<file path="src/rtl/mmio_uart_tx.sv">
// Memory-mapped 8N1 UART transmitter: a small byte FIFO fed by single-cycle
// core writes, drained by a registered-output serialiser.
module mmio_uart_tx #(
    parameter int unsigned CLKS_PER_BIT = 868,
    parameter int unsigned FIFO_DEPTH   = 8
) (
    input  logic        clk,
    input  logic        Rst,
    input  logic        mmio_wea,
    input  logic [31:0] mmio_dat,
    output logic        tx,
    output logic        mmio_read,
    output logic        fifo_full,
    output logic        tx_busy
);

    localparam int unsigned AW = $clog2(FIFO_DEPTH);
    localparam int unsigned CW = (CLKS_PER_BIT > 1) ? $clog2(CLKS_PER_BIT) : 1;
    localparam logic [CW-1:0] CntLast = CW'(CLKS_PER_BIT - 1);

    typedef enum logic [1:0] {StIdle, StStart, StData, StStop} state_e;

    state_e         state_q, state_d;
    logic [CW-1:0]  cnt_q, cnt_d;
    logic [2:0]     bit_q, bit_d;
    logic [7:0]     shift_q, shift_d;
    logic [7:0]     mem [FIFO_DEPTH];
    logic [AW-1:0]  wr_q, rd_q;
    logic [AW:0]    count_q, count_d;
    logic           tx_q, tx_d, read_q, busy_q;
    logic           pop, push, empty, full, bit_end;
    logic           unused_dat;

    assign unused_dat = ^mmio_dat[31:8];

    assign empty   = (count_q == '0);
    // Count never exceeds FIFO_DEPTH, so its MSB alone flags full.
    assign full    = count_q[AW];
    assign bit_end = (cnt_q == CntLast);
    assign push    = mmio_wea && (!full || pop);

    always_comb begin
        state_d = state_q;
        cnt_d   = cnt_q + CW'(1);
        bit_d   = bit_q;
        shift_d = shift_q;
        pop     = 1'b0;
        unique case (state_q)
            StIdle: begin
                cnt_d = '0;
                if (!empty) begin
                    pop     = 1'b1;
                    shift_d = mem[rd_q];
                    state_d = StStart;
                end
            end
            StStart: begin
                if (bit_end) begin
                    cnt_d   = '0;
                    bit_d   = '0;
                    state_d = StData;
                end
            end
            StData: begin
                if (bit_end) begin
                    cnt_d   = '0;
                    shift_d = {1'b0, shift_q[7:1]};
                    if (bit_q == 3'd7) begin
                        state_d = StStop;
                    end else begin
                        bit_d = bit_q + 3'd1;
                    end
                end
            end
            StStop: begin
                if (bit_end) begin
                    cnt_d = '0;
                    // Chain straight into the next start bit when more data waits.
                    if (!empty) begin
                        pop     = 1'b1;
                        shift_d = mem[rd_q];
                        state_d = StStart;
                    end else begin
                        state_d = StIdle;
                    end
                end
            end
            default: state_d = StIdle;
        endcase
    end

    // Line level follows the next state so tx changes on the same edge as the FSM.
    always_comb begin
        tx_d = 1'b1;
        unique case (state_d)
            StStart: tx_d = 1'b0;
            StData:  tx_d = shift_d[0];
            default: tx_d = 1'b1;
        endcase
    end

    always_comb begin
        count_d = count_q;
        unique case ({push, pop})
            2'b10:   count_d = count_q + (AW + 1)'(1);
            2'b01:   count_d = count_q - (AW + 1)'(1);
            default: count_d = count_q;
        endcase
    end

    always_ff @(posedge clk or posedge Rst) begin
        if (Rst) begin
            state_q <= StIdle;
            cnt_q   <= '0;
            bit_q   <= '0;
            shift_q <= '0;
            wr_q    <= '0;
            rd_q    <= '0;
            count_q <= '0;
            tx_q    <= 1'b1;
            read_q  <= 1'b0;
            busy_q  <= 1'b0;
        end else begin
            state_q <= state_d;
            cnt_q   <= cnt_d;
            bit_q   <= bit_d;
            shift_q <= shift_d;
            wr_q    <= push ? wr_q + AW'(1) : wr_q;
            rd_q    <= pop ? rd_q + AW'(1) : rd_q;
            count_q <= count_d;
            tx_q    <= tx_d;
            read_q  <= pop;
            busy_q  <= (state_d != StIdle) || (count_d != '0);
        end
    end

    always_ff @(posedge clk) begin
        if (push) begin
            mem[wr_q] <= mmio_dat[7:0];
        end
    end

    assign tx        = tx_q;
    assign mmio_read = read_q;
    assign fifo_full = full;
    assign tx_busy   = busy_q;

endmodule
</file>
<file path="config.mk">
export PLATFORM = asap7
export DESIGN_NAME = mmio_uart_tx
export DESIGN_NICKNAME = d
export VERILOG_FILES = /design/src/rtl/mmio_uart_tx.sv
export SDC_FILE = /design/constraint.sdc
export NUM_CORES = 1
export LEC_CHECK = 0
export ABC_AREA = 0
export BUFFER_PORTS_ARGS = -buffer_cell BUFx2_ASAP7_75t_R
export CORE_ASPECT_RATIO = 1.1
export CORE_MARGIN = 3
export CORE_UTILIZATION = 59
export CORNER = TC
export DETAILED_ROUTE_END_ITERATION = 10
export PLACE_DENSITY = 0.77
export REMOVE_ABC_BUFFERS = 1
export SYNTH_ARGS = -nofsm -noshare
export SYNTH_HDL_FRONTEND = slang
export SYNTH_SLANG_ARGS = --single-unit
</file>
<file path="constraint.sdc">
# times in ps, capacitances in fF
create_clock -name clk -period 920 [get_ports clk]
set_input_delay 92 -clock clk [delete_from_list [all_inputs] [get_ports clk]]
set_output_delay 92 -clock clk [all_outputs]
set_load 1 [all_outputs]
</file>
==> run_results.csv, run 1 <==
group,metric,value,unit
worst_setup_path,critPathKind,"register to register",
cts,cts.path.max_buffers,2,
outcome,outcome,"finished clean",
cts,root_buffer,"BUFx4",
cts,clock-sinks,100,
worst_setup_path,arrival,529,ps
timing,maxSlewHeadroom,0.359,
global_routing,grt_max_degree,37,
timing,period_minus_slack,480,ps
cts,cts_setup_buffers,0,
synthesis,synth_area,75.8,um^2
drt,drc_errors,0,
drt,m4_length,111,um
synthesis,synth-seq-cells,100,
synthesis,yosys.cell_types.count,42,
timing,fin_setup_tns,0,ps
final_layout,syn_to_final_growth,3.06,%
min_path,hold_start,"mem[3][0]",
die,fp-row-count,43,
cts,cts_resized,0,
power_and_ir_drop,irDropWorstVdd,1.37,mV
cts,htreeDepth,3,
global_routing,grt.overflow.total,0,
cts,numCtsBuffers,9,
final_layout,fin_nets,616,
worst_setup_path,rrSetupSlack,440,ps
drt,drt_iter0_markers,126,
global_routing,grt_pass1_wl,2060,um
worst_setup_path,cp.required,968,ps
cts,hold_buffers,0,
cts,clk-insertion-delay-late,68,ps
synthesis,synth.yosys.warnings,1,
worst_setup_path,crit_fanout,25,
timing,setup_violations,0,
placement,routabilityCongestion,0.560,
placement,hpwl,860,um
drt,wl_m2,473,um
cts,clkTransAtPathRegs,29,ps
min_path,holdPathEnd,"mem[3][0]",
timing,max_freq,2080,MHz
synthesis,synth_flop_cell,"DFFHQNx1",
drt,postRouteAntennaNets,0,
die,die_x,16.8,um
die,die_h,17.9,um
die,die-area,301,um^2
synthesis,synthCells,559,
placement,io_buffer_count,14,
timing,fin_crit_sh,0.522,
worst_setup_path,startpoint_type,"register",
synthesis,synthArstFlopShare,0.360,
worst_setup_path,rr_endpoint,"count_q[2]",
final_layout,n_antenna_cell,0,
die,design.core.area,125,um^2
synthesis,yosysSeqAreaShare,0.426,
timing,worstMarginPinSlew,205,ps
timing,finClkSkew,5.17,ps
min_path,min_path_cells,1,
power_and_ir_drop,power_density,2510,nW/um^2
worst_setup_path,r2r_cells,7,
die,ios,39,
drt,dr_total_vias,4747,
drt,first_pass_iters,4,
job,cap_violations,0,
power_and_ir_drop,p_leak,70.2,nW
die,start_util,0.608,
global_routing,track_usage,0.0512,
drt,vias_per_cell,7.07,
timing,hold_viol,0,
global_routing,grt_pass1_vias,4348,
worst_setup_path,reg2reg_from,"state_q[1]",
final_layout,fill_cells,702,
final_layout,drive_gt1_frac,0.243,
drt,drt_wl_total,1270,um
drt,wire_per_inst,1.89,um
synthesis,syn_area_per_cell,0.136,um^2
worst_setup_path,cp-end-kind,"register",
timing,report.final.slew_viol_count,0,
cts,cts_tree,"built",
placement,post_dp_cell_area,76.4,um^2
timing,grt_setup_unrepaired,"false",
drt,wl_m3,654,um
final_layout,stdcell_area,78.1,um^2
min_path,min_path_type,"register to register",
final_layout,layout_common_cells,"NAND2x1 (74), DFFHQNx1 (64), AO21x1 (56)",
final_layout,final_common_cell,"NAND2x1",
[cell families after synthesis]
group | share of synthesized area
AND/OR/NAND/NOR | 0.244
AO/OA/AOI/OAI | 0.218
flip-flops | 0.426
buffers and inverters | 0.0888
XOR/XNOR | 0.0194
adder cells (fa/ha/maj) | 0.00269
other | 0.000577
[cells in the mapped netlist, types with 2 or more instances]
| library cell | count | area (um^2) |
|---|---|---|
| OAI22x1 | 2 | 0.292 |
| AND3x1 | 14 | 1.22 |
| XNOR2x1 | 2 | 0.350 |
| AOI22x1 | 3 | 0.437 |
| AND4x1 | 10 | 1.02 |
| OA211x2 | 28 | 3.27 |
| OR5x1 | 4 | 0.467 |
| BUFx2 | 23 | 1.68 |
| XOR2x2 | 2 | 0.321 |
| BUFx3 | 3 | 0.262 |
| XNOR2x2 | 5 | 0.802 |
| AO21x2 | 2 | 0.204 |
| OR3x1 | 19 | 1.66 |
| AO21x1 | 56 | 4.90 |
| OAI21x1 | 13 | 1.52 |
| OR2x2 | 5 | 0.437 |
| BUFx12f | 4 | 1.05 |
| AND2x2 | 19 | 1.66 |
| AO33x2 | 2 | 0.292 |
| BUFx6f | 11 | 1.60 |
| DFFASRHQNx1 | 36 | 13.6 |
| NAND2x1 | 74 | 6.47 |
| DFFHQNx1 | 64 | 18.7 |
| NOR2x1 | 39 | 3.41 |
| INVx1 | 45 | 1.97 |
| OR4x1 | 12 | 1.22 |
| OA21x2 | 39 | 3.98 |
| AOI21x1 | 9 | 1.05 |
[state kept, by name, indices dropped and copies added (netlist names)]
register / count
cnt_q: 10
shift_q: 8
mem: 64
rd_q: 3
tx_busy: 1
tx: 1
state_q: 2
bit_q: 3
wr_q: 3
mmio_read: 1
count_q: 4
[power by group]
group / internal (mW) / total [mW] / switching [mW]
Sequential: 0.114 / 0.116 / 0.00150
Combinational: 0.00265 / 0.00771 / 0.00501
Clock: 0.0279 / 0.0723 / 0.0444
Total: 0.145 / 0.196 / 0.0509
[cell type report]
cell class,count,area [um^2],area share
repair buffers,17,1.28,0.0164
tie cells,36,1.57,0.0201
clock buffers,12,1.31,0.0168
flip-flops and latches,100,32.3,0.413
multi-input cells,370,36.7,0.470
clock inverters,4,0.394,0.00504
well taps,86,2.51,0.0321
inverters,46,2.03,0.0259
[stage by stage]
step,cells,utilization,power (mW),hold WS (ps),setup WS [ps]
finish,671,0.626,0.196,51.1,440
global route,671,0.626,0.201,50.6,423
CTS,671,0.626,0.197,51.5,445
detailed placement,655,0.613,0.128,52.0,445
global placement,655,0.613,0.128,51.4,450
floorplan,552,-,0.125,50.3,485
[worst max-delay path, stage by stage, from the launching register on]
cell and delay [ps]:
DFFASRHQNx1 139, NAND2x1 127, OA21x2 54, OR3x1 39, FAx1 37, NAND2x1 26
OAI22x1 17, XNOR2x1 15
[worst max path at each step]
stage / start / endpoint / slack, ps / cells after the start
floorplan: rd_q[0] / shift_q[2] / 485 / 6
global placement: state_q[1] / count_q[2] / 450 / 7
detailed placement: state_q[1] / count_q[2] / 445 / 7
CTS: state_q[1] / count_q[2] / 445 / 7
global route: state_q[1] / count_q[2] / 423 / 7
finish: state_q[1] / count_q[2] / 440 / 7
[per-layer routing]
layer / track usage / vias to the layer above / part of all wire
M7: 0 / - / 0
M4: 0.0154 / 22 / 0.088
M6: 0 / 0 / 0
M3: 0.103 / 196 / 0.52
M1: - / 1891 / -
M5: 0.0144 / 0 / 0.022
M2: 0.115 / 2638 / 0.37
Power figures use the tool's default switching activity.
==> inputs of run 2 (changes only) <==
==> constraint.sdc (replaced) <==
# times in ps, capacitances in fF
create_clock -name clk -period 480 [get_ports clk]
set_input_delay 48 -clock clk [delete_from_list [all_inputs] [get_ports clk]]
set_output_delay 48 -clock clk [all_outputs]
set_load 1 [all_outputs]
==> run_results.csv, run 2 (synthesis gave the netlist of run 1 again) <==
group,metric,value,unit
timing,setup_violations,0,
power_and_ir_drop,irDropWorstVdd,2.24,mV
final_layout,n_antenna_cell,0,
min_path,min_path_cells,2,
cts,cts_resized,0,
timing,worst_slack,84.4,ps
global_routing,grt_max_degree,33,
cts,cts.path.max_buffers,2,
worst_setup_path,critPathKind,"register to register",
job,cap_violations,0,
min_path,min_path_type,"input port to register",
timing,finClkSkew,4.42,ps
worst_setup_path,startpoint_type,"register",
timing,fin_setup_tns,0,ps
cts,htreeDepth,3,
outcome,outcome,"finished clean",
final_layout,drive_gt1_frac,0.248,
final_layout,fill_cells,657,
final_layout,ff_latch_area,32.3,um^2
final_layout,syn_to_final_growth,3.92,%
cts,clock-sinks,100,
drt,wire_per_inst,1.89,um
die,design.core.area,125,um^2
drt,drt_wl_total,1280,um
final_layout,layout_common_cells,"NAND2x1 (74), DFFHQNx1 (64), AO21x1 (56)",
global_routing,track_usage,0.0519,
placement,post-place-ws,87.6,ps
global_routing,grt.overflow.total,0,
timing,report.final.slew_viol_count,0,
timing,worstMarginPinSlew,201,ps
worst_setup_path,cp-end-kind,"register",
worst_setup_path,rr_endpoint,"count_q[2]",
cts,cts_setup_buffers,0,
timing,hold_viol,0,
final_layout,stdcell_area,78.8,um^2
die,die_h,17.9,um
final_layout,final_common_cell,"NAND2x1",
drt,drc_errors,0,
cts,numCtsBuffers,9,
cts,root_buffer,"BUFx4",
worst_setup_path,r2r_cells,8,
die,die_x,16.8,um
global_routing,grt_pass1_vias,4377,
worst_setup_path,crit_fanout,6,
cts,clk-insertion-delay-late,66,ps
final_layout,largest_reg_flops,64,
drt,drt_iter0_markers,115,
timing,maxSlewHeadroom,0.372,
placement,io_buffer_count,14,
placement,routabilityCongestion,0.535,
drt,postRouteAntennaNets,0,
worst_setup_path,arrival,443,ps
drt,first_pass_iters,4,
timing,period_minus_slack,396,ps
final_layout,postLayoutCoreUtil,0.632,
worst_setup_path,cp.required,527,ps
timing,fin_crit_sh,0.824,
final_layout,fin_nets,621,
die,die-area,301,um^2
cts,clkTransAtPathRegs,29,ps
timing,grt_setup_unrepaired,"false",
final_layout,multi_input_area,36.7,um^2
die,ios,39,
min_path,holdPathEnd,"mem[1][2]",
drt,dr_total_vias,4795,
min_path,hold_start,"mmio_dat[2]",
final_layout,top_regs,"mem x64, cnt_q x10, shift_q x8",
placement,post_dp_cell_area,76.9,um^2
power_and_ir_drop,p_leak,71.7,nW
die,start_util,0.608,
drt,vias_per_cell,7.10,
cts,hold_buffers,0,
power_and_ir_drop,power_density,4940,nW/um^2
worst_setup_path,rrSetupSlack,84,ps
die,fp-row-count,43,
final_layout,largest_register,"mem",
timing,max_freq,2530,MHz
global_routing,grt_pass1_wl,2090,um
cts,cts_tree,"built",
placement,hpwl,883,um
worst_setup_path,reg2reg_from,"cnt_q[0]",
==> run 2: changes by cell type in the layout (fill, tap and decap cells not counted), sizes merged <==
cell / delta
BUF: +6
INV: -2
==> run 2: layout make-up <==
type	count	share of cell area
inverters	46	0.0257
tie cells	36	0.0200
flip-flops and latches	100	0.410
well taps	86	0.0318
clock inverters	2	0.00222
multi-input cells	370	0.466
clock buffers	13	0.0222
repair buffers	22	0.0218
==> run 2: layer usage <==
| layer | vias up | part of all wire | GRT usage | routed length (um) |
|---|---|---|---|---|
| M7 | - | 0 | 0 | 0 |
| M1 | 1900 | - | - | - |
| M5 | 0 | 0.023 | 0.0160 | 29 |
| M2 | 2681 | 0.39 | 0.115 | 492 |
| M3 | 198 | 0.52 | 0.107 | 665 |
| M4 | 16 | 0.070 | 0.0127 | 89 |
| M6 | 0 | 0 | 0 | 0 |
==> run 2: how the worst max path moves through the flow <==
| stage | from | end | slack (ps) |
|---|---|---|---|
| global placement | cnt_q[0] | count_q[2] | 93 |
| detailed placement | cnt_q[0] | count_q[2] | 88 |
| finish | cnt_q[0] | count_q[2] | 84 |
| floorplan | rd_q[0] | shift_q[2] | 45 |
| global route | cnt_q[0] | count_q[2] | 71 |
| CTS | cnt_q[0] | count_q[2] | 86 |
==> run 2: worst max-delay path, stage by stage (launching register included) <==
cell         delay [ps]
DFFASRHQNx1          83
OR4x2                58
OR3x1                43
OA21x2               38
OR3x1                49
FAx1                 43
NAND2x1              17
OAI22x1              19
XNOR2x1              25
==> run 2: through the flow <==
stage	hold WS, ps	total power, mW	std cells
2_1_floorplan	50.3	0.240	552
3_3_place_gp	51.5	0.245	660
3_5_place_dp	52.0	0.246	660
4_1_cts	9.22	0.391	675
5_1_grt	7.64	0.399	675
6_report	11.8	0.389	675
==> run 2: power breakdown <==
group | internal (mW) | switching [mW] | leakage (nW)
registers | 0.219 | 0.00294 | 19.8
clock network | 0.0713 | 0.0809 | 2.51
logic | 0.00508 | 0.00953 | 49.3
==> inputs of run 3 (changes only) <==
--- a/config.mk
+++ b/config.mk
@@ -5,7 +5,7 @@
 export SDC_FILE = /design/constraint.sdc
 export NUM_CORES = 1
 export LEC_CHECK = 0
-export ABC_AREA = 0
+export ABC_AREA = 1
 export BUFFER_PORTS_ARGS = -buffer_cell BUFx2_ASAP7_75t_R
 export CORE_ASPECT_RATIO = 1.1
 export CORE_MARGIN = 3
==> constraint.sdc (replaced) <==
# times in ps, capacitances in fF
create_clock -name clk -period 410 [get_ports clk]
set_input_delay 41 -clock clk [delete_from_list [all_inputs] [get_ports clk]]
set_output_delay 41 -clock clk [all_outputs]
set_load 1 [all_outputs]
==> run_results.csv, run 3 <==
group,metric,value,unit
timing,maxSlewHeadroom,0.379,
outcome,outcome,"finished clean",
timing,setup_violations,0,
die,die-area,313,um^2
global_routing,grt_pass1_vias,4808,
final_layout,n_antenna_cell,0,
synthesis,synth-seq-cells,100,
synthesis,yosys.cell_types.count,36,
cts,clkTransAtPathRegs,28,ps
drt,wire_per_inst,1.88,um
timing,max_freq,2710,MHz
global_routing,grt_max_degree,25,
cts,cts.path.max_buffers,2,
synthesis,synth_flop_cell,"DFFHQNx1",
final_layout,syn_to_final_growth,7.59,%
final_layout,fin_nets,704,
synthesis,yosys.area_share.xor_xnor,0.0120,
drt,first_pass_iters,4,
placement,hpwl,1080,um
worst_setup_path,reg2reg_from,"count_q[1]",
synthesis,post-synth-top-count-cell,"OAI21x1",
power_and_ir_drop,irDropWorstVdd,5.08,mV
timing,grt_setup_unrepaired,"false",
synthesis,synth.yosys.warnings,1,
synthesis,syn_area_per_cell,0.131,um^2
synthesis,synthAdderAreaFrac,0.00254,
drt,dr_total_vias,5137,
synthesis,synth_top_cell_by_area,"DFFHQNx1",
drt,postRouteAntennaNets,0,
power_and_ir_drop,power_density,16600,nW/um^2
die,design.core.area,132,um^2
global_routing,m2_usage,0.116,
cts,numCtsBuffers,9,
worst_setup_path,arrival,420,ps
synthesis,synth_area,80.4,um^2
global_routing,m3_usage,0.120,
placement,routabilityCongestion,0.540,
timing,report.final.slew_viol_count,0,
cts,clk-insertion-delay-late,67,ps
global_routing,track_usage,0.0558,
job,cap_violations,0,
synthesis,synthTopCellsByArea,"DFFHQNx1 (23%), OAI21x1 (19%), DFFASRHQNx1 (17%)",
global_routing,grt.overflow.total,0,
timing,period_minus_slack,369,ps
final_layout,layout_common_cells,"OAI21x1 (128), INVx1 (114), DFFHQNx1 (64)",
cts,cts_setup_buffers,0,
synthesis,synthTopCellsByCount,"OAI21x1 (128), INVx1 (114), DFFHQNx1 (64)",
synthesis,synthCells,615,
final_layout,drive_gt1_frac,0.166,
timing,hold_viol,0,
worst_setup_path,rr_endpoint,"count_q[2]",
timing,worst_slack,40.8,ps
cts,root_buffer,"BUFx4",
global_routing,grt_pass1_wl,2330,um
die,ios,39,
synthesis,synth-compound-area-share,0.322,
synthesis,synth_comb_area_leader,"compound AO/OA/AOI/OAI gates",
cts,cts_tree,"built",
drt,vias_per_cell,6.75,
final_layout,stdcell_area,86.5,um^2
worst_setup_path,rrSetupSlack,41,ps
worst_setup_path,cp.required,461,ps
worst_setup_path,crit_fanout,9,
min_path,min_path_type,"input port to asynchronous set/reset pin",
timing,worstMarginPinSlew,199,ps
drt,drt_iter0_markers,138,
worst_setup_path,cp-end-kind,"register",
final_layout,final_common_cell,"OAI21x1",
cts,clock-sinks,100,
timing,fin_crit_sh,0.901,
placement,io_buffer_count,14,
drt,drc_errors,0,
die,fp-row-count,44,
global_routing,gr-usage-m4,0.0140,
worst_setup_path,r2r_cells,11,
cts,cts_resized,0,
synthesis,synthSimpleGateAreaFrac,0.174,
die,start_util,0.612,
global_routing,grt.busiest_layer,"M3",
final_layout,top_regs,"mem x64, cnt_q x10, shift_q x8",
worst_setup_path,startpoint_type,"register",
placement,post_dp_cell_area,85.0,um^2
cts,htreeDepth,3,
synthesis,synthArstFlopShare,0.360,
synthesis,yosysSeqAreaShare,0.402,
placement,post-place-ws,40.9,ps
die,die_h,18.2,um
synthesis,synthDominantCellAreaShare,0.232,
final_layout,largest_register,"mem",
die,die_x,17.1,um
timing,finClkSkew,4.96,ps
worst_setup_path,critPathKind,"register to register",
final_layout,largest_reg_flops,64,
cts,hold_buffers,1,
power_and_ir_drop,p_leak,61.1,nW
drt,drt_wl_total,1430,um
[run 3: power by group]
group,total (mW),switching [mW],leakage [nW],internal (mW)
Clock,0.147,0.0926,1.63,0.0541
Sequential,0.572,0.0854,20.7,0.487
Combinational,0.714,0.444,38.8,0.271
[run 3: worst max-delay path by stage]
stage | depth (start not counted) | slack [ps] | endpoint | start
3_3_place_gp | 11 | 45 | count_q[2] | count_q[1]
4_1_cts | 11 | 42 | count_q[2] | count_q[1]
3_5_place_dp | 11 | 41 | count_q[2] | count_q[1]
5_1_grt | 9 | 22 | mem[0][4] | state_q[1]
6_report | 11 | 41 | count_q[2] | count_q[1]
2_1_floorplan | 9 | -28 | mem[0][0] | state_q[1]
[run 3: worst max-delay path: stages (launching register included)]
cell	delay (ps)
DFFASRHQNx1	81
AND3x1	40
AND2x4	30
INVx2	29
NAND3x2	26
NOR2x1	19
INVx2	23
FAx1	24
XNOR2x2	36
NOR3x1	17
AOI21x1	13
NAND2x1	11
[run 3: final cells by class]
type / count / area [um^2]
flip-flops and latches: 100 / 32.3
well taps: 88 / 2.57
clock inverters: 3 / 0.219
clock buffers: 13 / 1.24
repair buffers: 28 / 2.23
multi-input cells: 373 / 41.1
inverters: 120 / 5.35
tie cells: 36 / 1.57
fillers: 759 / 45.0
[run 3: per-stage QoR]
| stage | setup TNS (ps) | util | cells | total power [mW] | hold slack [ps] |
|---|---|---|---|---|---|
| after floorplan | -957 | - | 629 | 1.20 | 56.4 |
| after global placement | 0 | 0.646 | 744 | 1.29 | 59.6 |
| after detailed placement | 0 | 0.646 | 744 | 1.30 | 60.5 |
| after CTS | 0 | 0.658 | 761 | 1.44 | 11.1 |
| after global routing | 0 | 0.658 | 761 | 1.49 | 11.2 |
| final | 0 | 0.658 | 761 | 1.43 | 11.9 |
[run 3: cell families after synthesis]
logic type / count (synthesis)
AO/OA/AOI/OAI: 229
buffers and inverters: 141
AND/OR/NAND/NOR: 137
flip-flops: 100
XOR/XNOR: 6
adder cells (fa/ha/maj): 1
other: 1
[run 3: layer usage]
metal  vias to the layer above  wire [um]
M6                           0          0
M7                           -          0
M1                        2065          -
M4                          20        106
M2                        2859        519
M5                           0         36
M3                         193        766
